The PDK used here is IHP SG13G2 with a modified .lib file: the timing, capacitance and power values were changed, while the .lef, .gds and wire RC files are unchanged. All results below are for the modified .lib, and differ from what the original PDK gives.

$ cat config.mk
export PLATFORM = ihp-sg13g2
export DESIGN_NAME = run_ctrl
export DESIGN_NICKNAME = d
export VERILOG_FILES = /design/src/rtl/cpu_pkg.sv /design/src/rtl/sync_edge.sv /design/src/rtl/run_ctrl.sv
export SDC_FILE = /design/constraint.sdc
export NUM_CORES = 1
export LEC_CHECK = 0
export BUFFER_PORTS_ARGS = -buffer_cell sg13g2_buf_4
export CAP_MARGIN = 15
export CORE_ASPECT_RATIO = 1.25
export CORE_UTILIZATION = 25
export DETAILED_ROUTE_END_ITERATION = 16
export HOLD_SLACK_MARGIN = 0.02
export LIB_FILES = /design/modified/sg13g2_stdcell_typ_1p20V_25C.lib
export SETUP_SLACK_MARGIN = 0.5
export SKIP_LAST_GASP = 1
export SLEW_MARGIN = 0
export SYNTH_ARGS = -nofsm -noshare
export SYNTH_HDL_FRONTEND = slang
export SYNTH_HIERARCHICAL = 1
export SYNTH_SLANG_ARGS = --single-unit
$ cat constraint.sdc
create_clock -name CLK -period 1.2 [get_ports CLK]
set_input_delay 0.36 -clock CLK [delete_from_list [all_inputs] [get_ports CLK]]
set_output_delay 0.36 -clock CLK [all_outputs]
set_load 0.1 [all_outputs]
$ cat src/rtl/cpu_pkg.sv
// Shared definitions for the CPU phase sequencer and its run controller:
// phase encodings, controller state type and the phase legality check.
package cpu_pkg;

    localparam logic [3:0] PH_IDLE = 4'b0000;
    localparam logic [3:0] PH_F    = 4'b0001;
    localparam logic [3:0] PH_D    = 4'b0010;
    localparam logic [3:0] PH_E    = 4'b0100;
    localparam logic [3:0] PH_W    = 4'b1000;

    typedef enum logic [1:0] {
        S_IDLE,
        S_START,
        S_RUN,
        S_HALT
    } state_t;

    // Idle or exactly one phase bit set; anything else means the sequencer is corrupt.
    function automatic logic is_legal_phase(input logic [3:0] ph);
        case (ph)
            PH_IDLE, PH_F, PH_D, PH_E, PH_W: return 1'b1;
            default:                         return 1'b0;
        endcase
    endfunction

endpackage

$ cat src/rtl/sync_edge.sv
// Button synchronizer: SYNC_STAGES-flop chain followed by a rising-edge detector.
// A held button produces a single one-cycle rise pulse.
module sync_edge #(
    parameter int unsigned SYNC_STAGES = 2
) (
    input  logic clk,
    input  logic rst_n,
    input  logic din,
    output logic rise
);

    logic [SYNC_STAGES-1:0] chain;
    logic                   prev;

    // Shift the asynchronous level through the chain and remember the last synced value.
    always_ff @(posedge clk or negedge rst_n) begin
        if (!rst_n) begin
            chain <= '0;
            prev  <= 1'b0;
        end else begin
            chain <= {chain[SYNC_STAGES-2:0], din};
            prev  <= chain[SYNC_STAGES-1];
        end
    end

    assign rise = chain[SYNC_STAGES-1] & ~prev;

endmodule

$ cat src/rtl/run_ctrl.sv
// Run controller for the 4-phase one-hot CPU sequencer. Converts RUN/STEP buttons
// and the execute-stage halt request into start/stop levels, counts retired
// instructions and latches a sticky error on an illegal phase vector.
module run_ctrl
    import cpu_pkg::*;
#(
    parameter int unsigned CW          = 16,
    parameter int unsigned SYNC_STAGES = 2
) (
    input  logic          CLK,
    input  logic          RSTN,
    input  logic [3:0]    phase,
    input  logic          run_req,
    input  logic          step_req,
    input  logic          halt_req,
    input  logic          clr_cnt,
    output logic          start,
    output logic          stop,
    output logic          busy,
    output logic          halted,
    output logic [CW-1:0] icount,
    output logic          err
);

    state_t state, state_n;
    logic   pend, pend_n;
    logic   step_mode, step_n;
    logic   hflag, hflag_n;
    logic   run_rise, step_rise;
    logic   phase_ok;

    sync_edge #(.SYNC_STAGES(SYNC_STAGES)) u_run_sync (
        .clk   (CLK),
        .rst_n (RSTN),
        .din   (run_req),
        .rise  (run_rise)
    );

    sync_edge #(.SYNC_STAGES(SYNC_STAGES)) u_step_sync (
        .clk   (CLK),
        .rst_n (RSTN),
        .din   (step_req),
        .rise  (step_rise)
    );

    assign phase_ok = is_legal_phase(phase);

    // Next-state and next-flag decision; outputs are registered from these below.
    always_comb begin
        state_n = state;
        pend_n  = pend;
        step_n  = step_mode;
        hflag_n = hflag;
        case (state)
            S_IDLE: begin
                if (run_rise) begin
                    state_n = S_START;
                    step_n  = 1'b0;
                end else if (step_rise) begin
                    state_n = S_START;
                    step_n  = 1'b1;
                end
            end
            S_START: begin
                if (phase == PH_F) begin
                    state_n = S_RUN;
                    pend_n  = step_mode;
                end
            end
            S_RUN: begin
                if (halt_req) begin
                    pend_n  = 1'b1;
                    hflag_n = 1'b1;
                end
                if (run_rise || step_mode) begin
                    pend_n = 1'b1;
                end
                if (phase == PH_W && pend) begin
                    // A halt arriving on the very retire cycle of a pending stop still halts.
                    state_n = (hflag || halt_req) ? S_HALT : S_IDLE;
                    pend_n  = 1'b0;
                    step_n  = 1'b0;
                    hflag_n = 1'b0;
                end
            end
            S_HALT: begin
                state_n = S_HALT;
            end
            default: begin
                state_n = S_IDLE;
            end
        endcase
        if (!phase_ok) begin
            state_n = S_HALT;
        end
    end

    // Controller state, flags and registered start/stop/busy/halted decodes plus sticky err.
    always_ff @(posedge CLK or negedge RSTN) begin
        if (!RSTN) begin
            state     <= S_IDLE;
            pend      <= 1'b0;
            step_mode <= 1'b0;
            hflag     <= 1'b0;
            start     <= 1'b0;
            stop      <= 1'b0;
            busy      <= 1'b0;
            halted    <= 1'b0;
            err       <= 1'b0;
        end else begin
            state     <= state_n;
            pend      <= pend_n;
            step_mode <= step_n;
            hflag     <= hflag_n;
            start     <= (state_n == S_START);
            stop      <= (state_n == S_HALT) || ((state_n == S_RUN) && pend_n);
            busy      <= (state_n == S_START) || (state_n == S_RUN);
            halted    <= (state_n == S_HALT);
            err       <= err | ~phase_ok;
        end
    end

    // Retired-instruction counter: one count per write-back cycle, clear has priority.
    always_ff @(posedge CLK or negedge RSTN) begin
        if (!RSTN) begin
            icount <= '0;
        end else if (clr_cnt) begin
            icount <= '0;
        end else if (phase == PH_W) begin
            icount <= icount + CW'(1);
        end
    end

endmodule
$ cat ihp-sg13g2_excerpts/config.mk
# Excerpt of ihp-sg13g2/config.mk
# A value set with ?= is a default, which the design's own settings replace.
export DONT_USE_CELLS += \
sg13g2_lgcp_1 \
sg13g2_sighold \
sg13g2_slgcp_1 \
sg13g2_dfrbp_2
export CORE_MARGIN ?= 17.5
export PLACE_DENSITY ?= 0.65
export MIN_ROUTING_LAYER    ?= Metal2
export MAX_ROUTING_LAYER    ?= Metal5
$ cat ihp-sg13g2_excerpts/tech.lef
# Excerpt of ihp-sg13g2/lef/sg13g2_tech.lef
LAYER Metal1
  TYPE ROUTING ;
  DIRECTION HORIZONTAL ;
  PITCH 0.42 ;
  WIDTH 0.16 ;
END Metal1
LAYER Metal2
  TYPE ROUTING ;
  DIRECTION VERTICAL ;
  PITCH 0.48 ;
  WIDTH 0.20 ;
END Metal2
LAYER Metal3
  TYPE ROUTING ;
  DIRECTION HORIZONTAL ;
  PITCH 0.42 ;
  WIDTH 0.20 ;
END Metal3
LAYER Metal4
  TYPE ROUTING ;
  DIRECTION VERTICAL ;
  PITCH 0.48 ;
  WIDTH 0.20 ;
END Metal4
LAYER Metal5
  TYPE ROUTING ;
  DIRECTION HORIZONTAL ;
  PITCH 0.42 ;
  WIDTH 0.20 ;
END Metal5
# Excerpt of ihp-sg13g2/lef/sg13g2_stdcell.lef
SITE CoreSite
  CLASS CORE ;
  SIZE 0.48 BY 3.78 ;
END CoreSite
$ cat ihp-sg13g2_excerpts/setRC.tcl
# Excerpt of ihp-sg13g2/setRC.tcl
# kohm/um and pF/um, for estimates until the routed wires are extracted.
set_layer_rc -layer Metal2 -resistance 2.53519E-03 -capacitance 1.69121E-04
set_layer_rc -layer Metal3 -resistance 1.54329E-03 -capacitance 1.82832E-04
set_layer_rc -layer Metal4 -resistance 6.31424E-04 -capacitance 1.66454E-04
set_layer_rc -layer Metal5 -resistance 6.84051E-04 -capacitance 8.57431E-05
set_wire_rc -signal -resistance 2.07259E-03 -capacitance 1.73072E-04
set_wire_rc -clock -resistance 2.48603E-03 -capacitance 1.44812E-04
$ cat ihp-sg13g2_excerpts/modified/cells.lib
/* modified .lib: these are not the original PDK's values */
/* Excerpt of the modified library that the flow read. It holds, for a selection of cell families,
   the type with the most total area after synthesis of the first run. Some cells of the worst setup
   path after synthesis of the first run are included. Delay tables are given for some arcs of that
   path, cut to the rows and columns near its slews and loads. Where several tables fit an arc's
   edges, the slowest sets its delay; tables that set no delay on this path are left out. The other
   tables are samples, cut to their first index points. Everything else is left out. */
/* /design/modified/sg13g2_stdcell_typ_1p20V_25C.lib (modified) */
library (sg13g2_stdcell_typ_1p20V_25C) {
  delay_model : table_lookup;
  capacitive_load_unit (1,pf);
  leakage_power_unit : "1pW";
  time_unit : "1ns";
  voltage_unit : "1V";
  input_threshold_pct_fall : 50;
  input_threshold_pct_rise : 50;
  nom_voltage : 1.2;
  output_threshold_pct_fall : 50;
  output_threshold_pct_rise : 50;
  slew_lower_threshold_pct_fall : 20;
  slew_lower_threshold_pct_rise : 20;
  slew_upper_threshold_pct_fall : 80;
  slew_upper_threshold_pct_rise : 80;
  power_lut_template (POWER_7x7ds1) {
    variable_1 : input_transition_time;
    variable_2 : total_output_net_capacitance;
  }
  lu_table_template (TIMING_DELAY_7x7ds1) {
    variable_1 : input_net_transition;
    variable_2 : total_output_net_capacitance;
  }
  power_lut_template (passive_POWER_7x1ds1) {
    variable_1 : input_transition_time;
  }
  cell (sg13g2_a21oi_1) {
    area : 9.072;
    cell_leakage_power : 56.0937;
    pin (Y) {
      direction : "output";
      function : "!((A1*A2)+B1)";
      timing () {
        related_pin : "A1";
        timing_sense : negative_unate;
        timing_type : combinational;
        cell_rise (TIMING_DELAY_7x7ds1) {
          index_1 ("0.0186, 0.0966");
          index_2 ("0.001, 0.0234");
          values ( \
            "0.0290843, 0.110796", \
            "0.0450416, 0.13092" \
          );
        }
      }
    }
    pin (A1) {
      direction : "input";
      capacitance : 0.00210974;
      rise_capacitance : 0.00209014;
      fall_capacitance : 0.00212934;
    }
    pin (A2) {
      direction : "input";
      capacitance : 0.00213464;
      rise_capacitance : 0.00216707;
      fall_capacitance : 0.00210221;
    }
    pin (B1) {
      direction : "input";
      capacitance : 0.0020148;
      rise_capacitance : 0.00206416;
      fall_capacitance : 0.00196545;
    }
  }
  cell (sg13g2_and3_1) {
    area : 12.7008;
    cell_leakage_power : 55.7316;
    pin (X) {
      direction : "output";
      function : "(A*B*C)";
    }
    pin (A) {
      direction : "input";
      capacitance : 0.00174965;
      rise_capacitance : 0.00174473;
      fall_capacitance : 0.00175455;
    }
    pin (B) {
      direction : "input";
      capacitance : 0.00173494;
      rise_capacitance : 0.00176401;
      fall_capacitance : 0.00170588;
    }
    pin (C) {
      direction : "input";
      capacitance : 0.00174051;
      rise_capacitance : 0.00177786;
      fall_capacitance : 0.00170316;
    }
  }
  cell (sg13g2_and4_1) {
    area : 14.5152;
    pin (X) {
      direction : "output";
      function : "(A*B*C*D)";
      timing () {
        related_pin : "B";
        timing_sense : positive_unate;
        timing_type : combinational;
        cell_rise (TIMING_DELAY_7x7ds1) {
          index_1 ("0.174, 0.3294, 0.6408, 1.263");
          index_2 ("0.001, 0.0234, 0.039");
          values ( \
            "0.13542, 0.19914, 0.233357", \
            "0.162815, 0.228748, 0.263229", \
            "0.203123, 0.273525, 0.308334", \
            "0.259217, 0.340236, 0.376131" \
          );
        }
      }
    }
    pin (A) {
      direction : "input";
      capacitance : 0.00163514;
      rise_capacitance : 0.00162592;
      fall_capacitance : 0.00164437;
    }
    pin (B) {
      direction : "input";
      capacitance : 0.0017221;
      rise_capacitance : 0.00174588;
      fall_capacitance : 0.0016983;
    }
    pin (C) {
      direction : "input";
      capacitance : 0.00171892;
      rise_capacitance : 0.00174913;
      fall_capacitance : 0.00168871;
    }
    pin (D) {
      direction : "input";
      capacitance : 0.00172441;
      rise_capacitance : 0.00176114;
      fall_capacitance : 0.00168768;
    }
  }
  cell (sg13g2_buf_1) {
    area : 7.2576;
    cell_leakage_power : 59.5712;
    pin (X) {
      direction : "output";
      function : "A";
      timing () {
        related_pin : "A";
        timing_sense : positive_unate;
        timing_type : combinational;
        cell_fall (TIMING_DELAY_7x7ds1) {
          index_1 ("0.0186, 0.0966, 0.174");
          index_2 ("0.001, 0.0234, 0.039");
          values ( \
            "0.0495364, 0.101418, 0.134208", \
            "0.0803524, 0.133608, 0.16646", \
            "0.0990957, 0.153656, 0.186611" \
          );
        }
      }
    }
    pin (A) {
      direction : "input";
      capacitance : 0.00192388;
      rise_capacitance : 0.00194882;
      fall_capacitance : 0.00189894;
    }
  }
  cell (sg13g2_dfrbpq_1) {
    area : 48.9888;
    cell_leakage_power : 219.522;
    pin (Q) {
      direction : "output";
      function : "IQ";
      timing () {
        related_pin : "CLK";
        timing_sense : non_unate;
        timing_type : rising_edge;
        cell_rise (TIMING_DELAY_7x7ds1) {
          index_1 ("0.0186, 0.0966, 0.174");
          index_2 ("0.108, 0.18");
          values ( \
            "0.392404, 0.563696", \
            "0.42507, 0.596471", \
            "0.44699, 0.618324" \
          );
        }
      }
    }
    pin (CLK) {
      direction : "input";
      capacitance : 0.00243732;
      rise_capacitance : 0.00261303;
      fall_capacitance : 0.00223232;
      internal_power () {
        rise_power (passive_POWER_7x1ds1) {
          index_1 ("0.0186, 0.0966");
          values ( \
            "0.0102735, 0.00991427" \
          );
        }
      }
    }
    pin (D) {
      direction : "input";
      capacitance : 0.00124927;
      rise_capacitance : 0.00124039;
      fall_capacitance : 0.00125815;
    }
    pin (RESET_B) {
      direction : "input";
      capacitance : 0.00447626;
      rise_capacitance : 0.004485;
      fall_capacitance : 0.00446897;
    }
    ff (IQ,IQN) {
      clear : "RESET_B'";
      clocked_on : "CLK";
      next_state : "D";
    }
  }
  cell (sg13g2_inv_1) {
    area : 5.4432;
    cell_leakage_power : 33.3917;
    pin (Y) {
      direction : "output";
      function : "!(A)";
      timing () {
        related_pin : "A";
        timing_sense : negative_unate;
        timing_type : combinational;
        cell_rise (TIMING_DELAY_7x7ds1) {
          index_1 ("0.0186, 0.0966");
          index_2 ("0.001, 0.0234, 0.039");
          values ( \
            "0.0133671, 0.055183, 0.0832891", \
            "0.0258917, 0.0827964, 0.112022" \
          );
        }
      }
    }
    pin (A) {
      direction : "input";
      capacitance : 0.00197854;
      rise_capacitance : 0.00201425;
      fall_capacitance : 0.00194284;
    }
  }
  cell (sg13g2_mux2_1) {
    area : 18.144;
    cell_leakage_power : 110.853;
    pin (X) {
      direction : "output";
      function : "(!S*A0)+(S*A1)";
      timing () {
        related_pin : "S";
        timing_sense : negative_unate;
        timing_type : combinational;
        when : "(A0 * !A1)";
        cell_fall (TIMING_DELAY_7x7ds1) {
          index_1 ("0.0186, 0.0966, 0.174");
          index_2 ("0.001, 0.0234");
          values ( \
            "0.105341, 0.15556", \
            "0.130714, 0.180878", \
            "0.146882, 0.196956" \
          );
        }
      }
      internal_power () {
        related_pin : "S";
        rise_power (POWER_7x7ds1) {
          index_1 ("0.0186, 0.0966");
          index_2 ("0.001, 0.0234, 0.039");
          values ( \
            "0.00662604, 0.00690388, 0.00692396", \
            "0.00655936, 0.00682311, 0.00686574" \
          );
        }
      }
    }
    pin (A0) {
      direction : "input";
      capacitance : 0.00222444;
      rise_capacitance : 0.00225841;
      fall_capacitance : 0.00219046;
    }
    pin (A1) {
      direction : "input";
      capacitance : 0.00230769;
      rise_capacitance : 0.00234152;
      fall_capacitance : 0.00227386;
    }
    pin (S) {
      direction : "input";
      capacitance : 0.00404025;
      rise_capacitance : 0.00407727;
      fall_capacitance : 0.00400322;
    }
  }
  cell (sg13g2_nand4_1) {
    area : 10.8864;
    cell_leakage_power : 38.4602;
    pin (Y) {
      direction : "output";
      function : "!(A*B*C*D)";
      timing () {
        related_pin : "D";
        timing_sense : negative_unate;
        timing_type : combinational;
        cell_fall (TIMING_DELAY_7x7ds1) {
          index_1 ("0.0186, 0.0966, 0.174");
          index_2 ("0.001, 0.0234, 0.039");
          values ( \
            "0.0763198, 0.240019, 0.352764", \
            "0.10009, 0.266786, 0.379863", \
            "0.11638, 0.288361, 0.401933" \
          );
        }
      }
    }
    pin (A) {
      direction : "input";
      capacitance : 0.00241167;
      rise_capacitance : 0.00243807;
      fall_capacitance : 0.00238525;
    }
    pin (B) {
      direction : "input";
      capacitance : 0.00252869;
      rise_capacitance : 0.00260986;
      fall_capacitance : 0.0024475;
    }
    pin (C) {
      direction : "input";
      capacitance : 0.00254442;
      rise_capacitance : 0.00263627;
      fall_capacitance : 0.00245256;
    }
    pin (D) {
      direction : "input";
      capacitance : 0.00251945;
      rise_capacitance : 0.00262187;
      fall_capacitance : 0.00241703;
    }
  }
  cell (sg13g2_nor2_1) {
    area : 7.2576;
    cell_leakage_power : 53.9003;
    pin (Y) {
      direction : "output";
      function : "!(A+B)";
      internal_power () {
        related_pin : "B";
        rise_power (POWER_7x7ds1) {
          index_1 ("0.0186, 0.0966");
          index_2 ("0.001, 0.0234, 0.039");
          values ( \
            "0.00135263, 0.00160562, 0.00160714", \
            "0.00130212, 0.00145224, 0.00147375" \
          );
        }
      }
    }
    pin (A) {
      direction : "input";
      capacitance : 0.00282783;
      rise_capacitance : 0.00280133;
      fall_capacitance : 0.00285434;
    }
    pin (B) {
      direction : "input";
      capacitance : 0.00271473;
      rise_capacitance : 0.00278328;
      fall_capacitance : 0.00264617;
    }
  }
  cell (sg13g2_nor4_2) {
    area : 21.7728;
    pin (Y) {
      direction : "output";
      function : "!(A+B+C+D)";
      timing () {
        related_pin : "C";
        timing_sense : negative_unate;
        timing_type : combinational;
        cell_rise (TIMING_DELAY_7x7ds1) {
          index_1 ("0.0186, 0.0966");
          index_2 ("0.001, 0.0468");
          values ( \
            "0.0997237, 0.399492", \
            "0.12553, 0.427966" \
          );
        }
      }
    }
    pin (A) {
      direction : "input";
      capacitance : 0.00535576;
      rise_capacitance : 0.00529389;
      fall_capacitance : 0.00541762;
    }
    pin (B) {
      direction : "input";
      capacitance : 0.00531696;
      rise_capacitance : 0.00530082;
      fall_capacitance : 0.00533309;
    }
    pin (C) {
      direction : "input";
      capacitance : 0.00527502;
      rise_capacitance : 0.00530114;
      fall_capacitance : 0.00524889;
    }
    pin (D) {
      direction : "input";
      capacitance : 0.00514659;
      rise_capacitance : 0.00531837;
      fall_capacitance : 0.00497481;
    }
  }
  cell (sg13g2_o21ai_1) {
    area : 9.072;
    cell_leakage_power : 54.4552;
    pin (Y) {
      direction : "output";
      function : "!((A1+A2)*B1)";
      timing () {
        related_pin : "A1";
        timing_sense : negative_unate;
        timing_type : combinational;
        cell_rise (TIMING_DELAY_7x7ds1) {
          index_1 ("0.0186, 0.0966, 0.174");
          index_2 ("0.001, 0.0234");
          values ( \
            "0.05481, 0.183374", \
            "0.0781856, 0.209946", \
            "0.0933849, 0.232687" \
          );
        }
      }
    }
    pin (A1) {
      direction : "input";
      capacitance : 0.00269724;
      rise_capacitance : 0.00277134;
      fall_capacitance : 0.00262314;
    }
    pin (A2) {
      direction : "input";
      capacitance : 0.00267248;
      rise_capacitance : 0.00282203;
      fall_capacitance : 0.00252293;
    }
    pin (B1) {
      direction : "input";
      capacitance : 0.0025677;
      rise_capacitance : 0.0026397;
      fall_capacitance : 0.00249571;
    }
  }
  cell (sg13g2_or3_1) {
    area : 12.7008;
    cell_leakage_power : 51.2077;
    pin (X) {
      direction : "output";
      function : "(A+B+C)";
      timing () {
        related_pin : "A";
        timing_sense : positive_unate;
        timing_type : combinational;
        cell_rise (TIMING_DELAY_7x7ds1) {
          index_1 ("0.0186, 0.0966, 0.174");
          index_2 ("0.001, 0.0234");
          values ( \
            "0.0432528, 0.088572", \
            "0.0706461, 0.11623", \
            "0.0892701, 0.135585" \
          );
        }
      }
    }
    pin (A) {
      direction : "input";
      capacitance : 0.0020235;
      rise_capacitance : 0.00203175;
      fall_capacitance : 0.00201525;
    }
    pin (B) {
      direction : "input";
      capacitance : 0.00197155;
      rise_capacitance : 0.00200022;
      fall_capacitance : 0.00194289;
    }
    pin (C) {
      direction : "input";
      capacitance : 0.0018744;
      rise_capacitance : 0.00194952;
      fall_capacitance : 0.00179929;
    }
  }
  cell (sg13g2_xor2_1) {
    area : 14.5152;
    cell_leakage_power : 99.8012;
    pin (X) {
      direction : "output";
      function : "(A^B)";
      timing () {
        related_pin : "A";
        timing_sense : non_unate;
        timing_type : combinational;
        cell_rise (TIMING_DELAY_7x7ds1) {
          index_1 ("0.0186, 0.0966, 0.174");
          index_2 ("0.001, 0.0234");
          values ( \
            "0.0552026, 0.179227", \
            "0.0820992, 0.210341", \
            "0.098559, 0.236532" \
          );
        }
      }
    }
    pin (A) {
      direction : "input";
      capacitance : 0.00603253;
      rise_capacitance : 0.00610433;
      fall_capacitance : 0.00596072;
    }
    pin (B) {
      direction : "input";
      capacitance : 0.00539239;
      rise_capacitance : 0.00547761;
      fall_capacitance : 0.00530717;
    }
  }
}
(results with the modified .lib)
# ---- Use of the excerpt's cells after synthesis of the first run
# cell_type count area_um2
set synth_cell_usage {}
lappend synth_cell_usage {dfrbpq_1 32 1567.6}
lappend synth_cell_usage {nor2_1 19 137.9}
lappend synth_cell_usage {mux2_1 6 108.9}
lappend synth_cell_usage {a21oi_1 9 81.6}
lappend synth_cell_usage {o21ai_1 9 81.6}
lappend synth_cell_usage {nand4_1 7 76.2}
lappend synth_cell_usage {xor2_1 5 72.6}
lappend synth_cell_usage {inv_1 12 65.3}
lappend synth_cell_usage {nor4_2 2 43.5}
lappend synth_cell_usage {and3_1 3 38.1}
lappend synth_cell_usage {and4_1 2 29.0}
lappend synth_cell_usage {buf_1 4 29.0}
lappend synth_cell_usage {or3_1 2 25.4}
lappend synth_cell_usage {{other types (16)} 41 428.2}
lappend synth_cell_usage {{all cells} 153 2785.1}

# ---- Cell delays on the worst setup path before layout of the first run
# OpenSTA, ideal clock, no wires.
dict set report synth_path_start {
  path_type {reg2reg}
  launch_clock_arrival_ns 0.0000
}
# cell_type pins edges input_transition_ns fanout load_pF cell_delay_ns t_out_ns
set synth_path_arcs {}
lappend synth_path_arcs {dfrbpq_1 {CLK to Q} {rise to rise} 0.0000 4 0.1096 0.3885 0.3885}
lappend synth_path_arcs {and4_1 {B to X} {rise to rise} 0.3860 2 0.0053 0.1828 0.5713}
lappend synth_path_arcs {nand4_1 {D to Y} {rise to fall} 0.0428 1 0.0019 0.0903 0.6616}
lappend synth_path_arcs {buf_1 {A to X} {fall to fall} 0.1042 7 0.0231 0.1348 0.7964}
lappend synth_path_arcs {nor4_2 {C to Y} {fall to rise} 0.0748 1 0.0041 0.1386 0.9350}
lappend synth_path_arcs {mux2_1 {S to X} {rise to fall} 0.1240 1 0.0013 0.1370 1.0720}
dict set report synth_capture {
  arrival_ns 1.0720
  required_time_ns 1.0975
  setup_slack_ns 0.0255
}

(results with the modified .lib)
==> metrics.txt, run 1 <==
placed insts=194; Clock Skew=0.00351 ns; fraction of final layout cells with drive strength greater than 1=0.368; CTS sink count=32; setup repair after global routing missed its margin=yes; arrival time at the worst endpoint=1.04 ns; sequential standard cell area=1610 µm²; min Tclk post-route=0.943 ns; Final #Nets=261; highest clock rate=1060 MHz; post-synthesis net count=163; max-cap violation count=0; area of the placeable core=10700 µm²; n_diodes=0; number of global-route vias before repair=1414; critical path class=input pin to flip-flop; mapped cell area=2790 µm²; flops & latches, synth=32; number of distinct library cell variants in the gate-level netlist after synthesis=29; H-Tree Depth=3; Detail Route Antenna Nets=0; # port buffers=30; average wire per cell in the routed design=23.4 µm; CTS tree=built; commonest non-fill, non-tap cells in the layout=sg13g2_buf_1, sg13g2_buf_16, sg13g2_dfrbpq_2; number of rows created at floorplan=30; Tightest Hold Check Type=flip-flop to flip-flop; global route total overflow=0; total wire length after detailed routing=5930 µm; iteration-0 DRC count of the detailed router=70; number of hold violations in the final report=0; via count normalized by instance count=5.39; Post-Syn Instances=153; setup violation total in the final timing report=0; worst voltage drop across the vdd grid=3.59 mV; final period utilization=0.786; GRT Total Usage=0.0411; share of the synthesized area in the top cell type=0.563; Routability Congestion=0.475; leading cell type in the layout, fill and taps excluded=sg13g2_buf_1; pin slew with the least headroom to its limit=0.198 ns; fill cell total of the finished layout=628; number of max-fanout violations in the final report=0; leakage power=211 nW; number of top-level design ports=31; wire length of the first global-routing pass=8950 µm; drt first pass iters=4; die boundary width=129 µm; CTS root buf=sg13g2_buf_4; ranking of synthesized cells by area=sg13g2_dfrbpq_1, sg13g2_nor2_1, sg13g2_mux2_1, sg13g2_a21oi_1, sg13g2_o21ai_1; Setup TNS Final=0 ns; status=complete, no violations; Slew Limit Headroom=0.921; area of the die=19800 µm²; DP HPWL=3840 µm; element type at the critical path start=input pin; critical path fanouts, max=6; CP required=1.30 ns; initial antenna violation count=0; final-report max-slew violation count=0; maximum clock path buffer count=2; clock latency at the later pin of the worst-skew pair=0.20 ns; clock-pin slew of the registers on the worst-case setup and hold paths=0.04 ns; DRC violations left=0; P per Cell Area=393 nW/µm²; Seq/Total Area, Yosys=0.563; area growth from synthesis to layout=67.5%; final std cells w/o fill=253; Well Taps=0; crit end category=flip-flop; pin count of the biggest net entering global routing=9; cell type with the largest total area after synthesis=sg13g2_dfrbpq_1; initial standard-cell utilization of the core=0.261; number of clock buffers inserted by TritonCTS=9; Avg Synthesized Cell Area=18.2 µm²; via count=1363; area taken by multi-input logic gates=1150 µm²; floorplan die height=153 µm; commonest register cell after synthesis=sg13g2_dfrbpq_1; yosys warns=5
[registers in the layout, summed over array words and instances (netlist names)]
name / cells
state: 2
hflag: 1
start: 1
step_mode: 1
stop: 1
busy: 1
u_run_sync/prev: 1
halted: 1
u_run_sync/chain: 2
err: 1
icount: 16
pend: 1
u_step_sync/chain: 2
u_step_sync/prev: 1
[metal layers]
| layer | global-route usage | wire [µm] | vias to the layer above |
|---|---|---|---|
| Metal4 | 0 | 139 | 0 |
| Metal1 | - | - | 749 |
| Metal5 | 0 | 0 | - |
| Metal2 | 0.108 | 3470 | 578 |
| Metal3 | 0.0604 | 2330 | 36 |
[Yosys cell counts, types with 3 or more instances]
library cell / number
sg13g2_inv_1: 12
sg13g2_nor3_1: 4
sg13g2_a21oi_1: 9
sg13g2_buf_1: 4
sg13g2_mux2_1: 6
sg13g2_and3_1: 3
sg13g2_nor2b_2: 3
sg13g2_nand2_1: 5
sg13g2_dfrbpq_1: 32
sg13g2_xor2_1: 5
sg13g2_nand4_1: 7
sg13g2_nor2_1: 19
sg13g2_o21ai_1: 9
sg13g2_nand3_1: 4
sg13g2_a221oi_1: 3
sg13g2_nor2b_1: 8
[stage by stage]
step,setup WS [ns],util,hold slack (ns),power [mW],area (µm²)
after global routing,0.237,0.437,0.166,1.91,4660
after CTS,0.282,0.415,0.165,1.84,4430
after global placement,0.0388,0.312,0.158,1.42,3330
final,0.257,0.437,0.165,1.83,4660
after floorplan,0.140,-,0.157,1.39,2840
after detailed placement,0.0193,0.312,0.157,1.43,3330
[where the power goes]
group	switching, mW	internal (mW)	total, mW
Clock	0.233	0.168	0.401
Sequential	0.00793	1.34	1.34
Combinational	0.0518	0.0379	0.0897
[worst paths after layout]
| path | slack (ns) | to | depth (start not counted) | from |
|---|---|---|---|---|
| worst max-delay path | 0.26 | state[1]$_DFF_PN0_ | 8 | phase[3] |
| worst min-delay path | 0.16 | u_run_sync/chain[1]$_DFF_PN0_ | 0 | u_run_sync/chain[0]$_DFF_PN0_ |
| worst max register to register | 0.29 | icount[15]$_DFFE_PN0P_ | 5 | icount[1]$_DFFE_PN0P_ |
| worst min register to register | 0.16 | u_run_sync/chain[1]$_DFF_PN0_ | 0 | u_run_sync/chain[0]$_DFF_PN0_ |
| max in group asynchronous | 0.61 | icount[4]$_DFFE_PN0P_ | 2 | RSTN |
| min in group asynchronous | 0.34 | u_run_sync/prev$_DFF_PN0_ | 1 | RSTN |
[timing repair]
action / 4_1_cts / 5_1_grt
endpoints found under the setup margin: 46 / 46
resized for setup: 54 / 19
hold buffers: 0 / 0
setup buffers: 35 / 11
pin swaps: 16 / 13
[cells by family after synthesis]
kind of cell,share of synthesized area
multiplexers,0.0391
buffers and inverters,0.0423
AO/OA/AOI/OAI,0.0834
flip-flops,0.563
AND/OR/NAND/NOR,0.236
XOR/XNOR,0.0365
[layout make-up]
class | count | area share
clock buffers | 13 | 0.0342
inverters | 12 | 0.0140
multi-input cells | 103 | 0.246
flip-flops and latches | 32 | 0.344
repair buffers | 93 | 0.362
[worst max-delay path, cell delays in order]
cell and delay, ns:
sg13g2_buf_16 0.05, sg13g2_nor2b_2 0.09, sg13g2_buf_1 0.08, sg13g2_buf_2 0.07, sg13g2_and3_1 0.06, sg13g2_a221oi_1 0.17
sg13g2_buf_1 0.12, sg13g2_nand2_2 0.04
(Power assumes the default switching activity.)
==> run 2: changes to the inputs <==
- clock period: 1.2 -> 0.95 ns (I/O delays scaled with it)
(results with the modified .lib)
==> metrics.txt, run 2 (same netlist as run 1, synthesis figures left out) <==
Tightest Hold Check Type=input pin to flip-flop; crit end category=flip-flop; leading cell type in the layout, fill and taps excluded=sg13g2_buf_1; Setup TNS Final=0 ns (unchanged); final std cell area, no fill=4760 µm² (+2.0%); Well Taps=0 (unchanged); P per Cell Area=492 nW/µm² (+25%); placed standard-cell area=3400 µm² (+2.0%); drt first pass iters=4 (unchanged); highest clock rate=1080 MHz; most flop-heavy register=icount; number of global-route vias before repair=1430 (+1.1%); number of rows created at floorplan=30 (unchanged); Clock Skew=0.00332 ns (-0.000191 ns); wire length of the first global-routing pass=8860 µm (-0.96%); status=complete, no violations; CTS tree=built; # port buffers=30 (unchanged); Metal3 wire length=2260 µm (-3.0%); floorplan die height=153 µm (unchanged); clock latency at the later pin of the worst-skew pair=0.20 ns (about the same); max-cap violation count=0 (unchanged); element type at the critical path start=input pin; number of clock buffers inserted by TritonCTS=9 (unchanged); setup repair after global routing missed its margin=yes; leakage power=211 nW (+0.20%); Routability Congestion=0.480 (+1.1%); area growth from synthesis to layout=70.9%; initial antenna violation count=0 (unchanged); Final Hold Slack=0.163 ns (-0.00208 ns); via count normalized by instance count=5.32 (-1.3%); CTS root buf=sg13g2_buf_4; H-Tree Depth=3 (unchanged); DP Worst Slack=-0.144 ns (-0.164 ns); Metal2 wire length=3590 µm (+3.5%); area of the placeable core=10700 µm² (unchanged); Final #Nets=266 (+1.9%); DRC violations left=0 (unchanged); critical path class=input pin to flip-flop; area of the die=19800 µm² (unchanged); fill cell total of the finished layout=590 (-6.1%); CTS Hold Bufs=0 (unchanged); number of hold violations in the final report=0 (unchanged); CTS sink count=32 (unchanged); final period utilization=0.973; hold depth=1 (+1); worst voltage drop across the vdd grid=2.98 mV (-17%); maximum clock path buffer count=2 (unchanged); total wire length after detailed routing=5940 µm (about the same); Slew Limit Headroom=0.913 (-0.00761); Detail Route Antenna Nets=0 (unchanged); setup violation total in the final timing report=0 (unchanged); global route total overflow=0 (unchanged); Detail Route Metal4 WL=89 µm (-36%); min Tclk post-route=0.924 ns; n_diodes=0 (unchanged); DP HPWL=3800 µm (-1.1%); fraction of final layout cells with drive strength greater than 1=0.422 (+0.0549); clock-pin slew of the registers on the worst-case setup and hold paths=0.03 ns (about the same); worst-case reg-to-reg path depth=6 (+1); final-report max-slew violation count=0 (unchanged); pin slew with the least headroom to its limit=0.218 ns (+0.0191 ns); initial standard-cell utilization of the core=0.261 (unchanged); iteration-0 DRC count of the detailed router=60 (-14%); number of max-fanout violations in the final report=0 (unchanged); die boundary width=129 µm (unchanged); GRT Total Usage=0.0413 (+0.000257); critical path fanouts, max=4 (-2); Worst Setup Slack, final=0.0260 ns (-0.231 ns); number of flip-flops in the largest register=16 (unchanged); pin count of the biggest net entering global routing=9 (unchanged); number of top-level design ports=31 (unchanged); arrival time at the worst endpoint=1.01 ns (-0.03 ns); via count=1372 (+0.66%); commonest non-fill, non-tap cells in the layout=sg13g2_buf_1, sg13g2_dfrbpq_2, sg13g2_buf_16; CP required=1.04 ns (-0.26 ns); average wire per cell in the routed design=23.0 µm (-1.9%)
## run 2: power by group
part	switching [mW]	internal (mW)	total (mW)
Clock	0.306	0.212	0.519
Sequential	0.00864	1.69	1.70
Combinational	0.0707	0.0572	0.128
Total	0.386	1.96	2.34
## run 2: repair_timing
item / in CTS / in global routing
gates resized for setup: 62 / 26
setup buffers: 29 / 14
setup endpoints to repair: 65 / 47
pin swaps: 16 / 13
## run 2: metal layers
metal | global-route usage | vias up | share of wire
Metal1 | - | 759 | -
Metal2 | 0.107 | 593 | 0.60
Metal3 | 0.0619 | 20 | 0.38
Metal4 | 0 | 0 | 0.015
Metal5 | 0 | - | 0
## run 2: cell type report
| class | count | area, µm² | share of cell area |
|---|---|---|---|
| clock buffer | 13 | 160 | 0.0335 |
| inverter | 12 | 65.3 | 0.0137 |
| multi-input combinational | 103 | 1160 | 0.243 |
| sequential | 32 | 1610 | 0.337 |
| timing repair buffer | 98 | 1770 | 0.372 |
## run 2: per-stage QoR
stage	total power, mW	util	std cells
floorplan	1.75	-	153
global placement	1.80	0.319	202
detailed placement	1.80	0.319	202
CTS	2.34	0.414	244
global route	2.44	0.446	258
finish	2.34	0.446	258
## run 2: final timing paths
kind,startpoint,to,slack [ns]
worst max register to register,icount[0]$_DFFE_PN0P_,icount[14]$_DFFE_PN0P_,0.04
max in group asynchronous,RSTN,icount[7]$_DFFE_PN0P_,0.52
worst min-delay path,step_req,u_step_sync/chain[0]$_DFF_PN0_,0.16
worst max-delay path,phase[3],icount[2]$_DFFE_PN0P_,0.03
worst min register to register,u_run_sync/chain[0]$_DFF_PN0_,u_run_sync/chain[1]$_DFF_PN0_,0.17
min in group asynchronous,RSTN,step_mode$_DFFE_PN0P_,0.26
## run 2: critical path, cell delays in order
cell and delay (ns):
sg13g2_buf_16 0.05, sg13g2_nor2b_2 0.14, sg13g2_buf_2 0.10, sg13g2_buf_8 0.07, sg13g2_nand4_1 0.13, sg13g2_xor2_1 0.15
sg13g2_nor2_1 0.10
==> run 3: changes to the inputs <==
- BUFFER_PORTS_ARGS: -buffer_cell sg13g2_buf_4 -> not set
- DONT_BUFFER_PORTS: not set -> 1
- SYNTH_HIERARCHICAL: 1 -> not set
(results with the modified .lib)
==> metrics.txt, run 3 <==
iteration-0 DRC count of the detailed router=68 (+13%); area growth from synthesis to layout=48.4%; arrival time at the worst endpoint=0.98 ns (-0.03 ns); min Tclk post-route=0.875 ns (-0.0487 ns); Detail Route Antenna Nets=0 (unchanged); number of distinct library cell variants in the gate-level netlist after synthesis=29 (unchanged); # port buffers=0 (-100%); flops & latches, synth=32 (unchanged); crit end category=flip-flop; final-report max-slew violation count=0 (unchanged); leakage power=219 nW (+3.4%); number of clock buffers inserted by TritonCTS=9 (unchanged); setup violation total in the final timing report=0 (unchanged); area of the placeable core=10700 µm² (unchanged); Final #Nets=234 (-12%); DRC violations left=0 (unchanged); average wire per cell in the routed design=25.6 µm (+11%); Clock Skew=0.00401 ns (+0.000688 ns); number of max-fanout violations in the final report=0 (unchanged); number of flip-flops in the largest register=16 (unchanged); Well Taps=0 (unchanged); Slew Limit Headroom=0.917 (+0.00351); DP HPWL=3730 µm (-1.7%); mapped cell area=2800 µm² (+0.59%); worst voltage drop across the vdd grid=7.07 mV (+140%); critical path class=flip-flop to flip-flop; final std cells w/o fill=227 (-12%); element type at the critical path start=flip-flop; P per Cell Area=542 nW/µm² (+10%); n_diodes=0 (unchanged); max-cap violation count=0 (unchanged); GRT Total Usage=0.0404 (-0.000937); fill cell total of the finished layout=667 (+13%); Routability Congestion=0.486 (+1.1%); Metal2 wire length=3630 µm (+1.1%); yosys warns=1 (-4); post-synthesis net count=166 (+1.8%); initial standard-cell utilization of the core=0.263 (+0.00153); global route total overflow=0 (unchanged); Metal3 wire length=2160 µm (-4.4%); number of top-level design ports=31 (unchanged); total wire length after detailed routing=5800 µm (-2.3%); DP Worst Slack=-0.0458 ns (+0.0984 ns); Seq/Total Area, Yosys=0.560 (-0.00327); Detail Route Metal4 WL=13 µm (-85%); clock-pin slew of the registers on the worst-case setup and hold paths=0.04 ns (about the same); area of the die=19900 µm² (+0.44%); most flop-heavy register=icount; Tightest Hold Check Type=input pin to flip-flop; initial antenna violation count=0 (unchanged); critical path's most frequent cell=sg13g2_buf_2; CP required=1.06 ns (+0.02 ns); highest-delay cell along the critical path=sg13g2_dfrbpq_2; CTS sink count=32 (unchanged); CTS root buf=sg13g2_buf_4; commonest register cell after synthesis=sg13g2_dfrbpq_1; cell type with the largest total area after synthesis=sg13g2_dfrbpq_1; H-Tree Depth=3 (unchanged); final period utilization=0.921 (-0.0512); drt first pass iters=5 (+1); placed insts=177 (-12%); number of rows created at floorplan=30 (unchanged); die boundary width=130 µm (+0.21%); ranking of synthesized cells by area=sg13g2_dfrbpq_1, sg13g2_mux2_1, sg13g2_nor2_1, sg13g2_nor2b_1, sg13g2_a21oi_1; Avg Synthesized Cell Area=18.0 µm² (-1.3%); wire length of the first global-routing pass=8680 µm (-2.1%); leading cell type in the layout, fill and taps excluded=sg13g2_buf_1; number of hold violations in the final report=0 (unchanged); critical path fanouts, max=5 (+1); highest clock rate=1140 MHz (+5.6%); via count=1273 (-7.2%); fraction of final layout cells with drive strength greater than 1=0.370 (-0.0524); Post-Syn Instances=156 (+2.0%); CTS Hold Bufs=0 (unchanged); longest individual stage delay on the worst path=0.16 ns (about the same); CTS tree=built; pin count of the biggest net entering global routing=33 (+24); final std cell area, no fill=4160 µm² (-13%); crit-path cells=and4_1 > nand3_1 > buf_2 > buf_2 > nor3_2 > mux2_1; number of global-route vias before repair=1270 (-11%); Final Hold Slack=0.108 ns (-0.0550 ns); clock latency at the later pin of the worst-skew pair=0.20 ns (about the same); commonest non-fill, non-tap cells in the layout=sg13g2_buf_1, sg13g2_dfrbpq_2, sg13g2_nor2_1, sg13g2_buf_16, sg13g2_buf_4; status=complete, no violations; setup repair after global routing missed its margin=yes; most used standard cell by instance count after synthesis=sg13g2_dfrbpq_1; via count normalized by instance count=5.61 (+5.5%); share of the synthesized area in the top cell type=0.560 (-0.00327); placed standard-cell area=3000 µm² (-12%); maximum clock path buffer count=2 (unchanged); floorplan die height=153 µm (+0.23%); pin slew with the least headroom to its limit=0.209 ns (-0.00880 ns); Worst Setup Slack, final=0.0747 ns (+0.0487 ns); most used standard cells in the synthesized netlist=sg13g2_dfrbpq_1, sg13g2_nor2_1, sg13g2_nor2b_1
run 3: changes by cell type in the layout (fill, tap and decap cells not counted), moves of 3 or more:
cell,before,now
sg13g2_nand2_1,2,5
sg13g2_buf_16,20,13
sg13g2_buf_2,16,9
sg13g2_inv_1,12,9
sg13g2_buf_8,12,9
sg13g2_nand3_1,4,8
sg13g2_nand4_1,7,2
sg13g2_nor2_1,17,13
sg13g2_buf_1,44,35
sg13g2_buf_4,19,11
run 3: metal layers:
metal | vias to the layer above | part of all wire | track usage
Metal2 | 564 | 0.63 | 0.117
Metal5 | - | 0 | 0
Metal1 | 701 | - | -
Metal4 | 0 | 0.0022 | 0.000237
Metal3 | 8 | 0.37 | 0.0531
run 3: critical path: cells and delay by family, from the launching register on:
family,cells,cell delay [ns]
buffers and inverters,2,0.18
flip-flops,1,0.16
multiplexers,1,0.14
AND/OR/NAND/NOR,3,0.30
run 3: kinds of logic after synthesis:
family          count (synthesis)  share of synthesized area
mux                             8                     0.0518
compound gates                 26                     0.0919
flops                          32                      0.560
xor+xnor                        4                     0.0207
buf+inv                        15                     0.0363
simple gates                   71                      0.240
run 3: layout make-up:
class | instances | area [µm²] | share of cell area
inverters | 9 | 49.0 | 0.0118
flip-flops and latches | 32 | 1610 | 0.387
multi-input cells | 109 | 1200 | 0.289
repair buffers | 63 | 1130 | 0.272
clock buffers | 14 | 167 | 0.0402
run 3: per-stage QoR:
stage	utilization	TNS, ns	total power, mW
after floorplan	-	-0.0168	1.73
after global placement	0.281	-0.173	1.74
after detailed placement	0.281	-0.218	1.74
after CTS	0.361	0	2.27
after global routing	0.390	0	2.34
final	0.390	0	2.25
run 3: what timing repair did:
| item | CTS | global route |
|---|---|---|
| setup buffers | 25 | 11 |
| endpoints found under the setup margin | 47 | 47 |
| gates resized for setup | 65 | 23 |
| pin swaps | 12 | 7 |
| cloned | 0 | 0 |
run 3: power by group:
group / internal (mW) / switching [mW]
logic: 0.0226 / 0.0282
clock network: 0.219 / 0.298
registers: 1.68 / 0.00584
run 3: path summary, 6_finish.rpt:
kind,slack [ns],endpoint,from,cells after the start
worst max-delay path,0.07,icount[13]$_DFFE_PN0P_,icount[7]$_DFFE_PN0P_,6
worst min-delay path,0.11,u_step_sync.chain[0]$_DFF_PN0_,step_req,0
worst max register to register,0.07,icount[13]$_DFFE_PN0P_,icount[7]$_DFFE_PN0P_,6
worst min register to register,0.17,u_step_sync.chain[1]$_DFF_PN0_,u_step_sync.chain[0]$_DFF_PN0_,0
max in group asynchronous,0.75,stop$_DFF_PN0_,RSTN,0
min in group asynchronous,0.17,icount[13]$_DFFE_PN0P_,RSTN,0
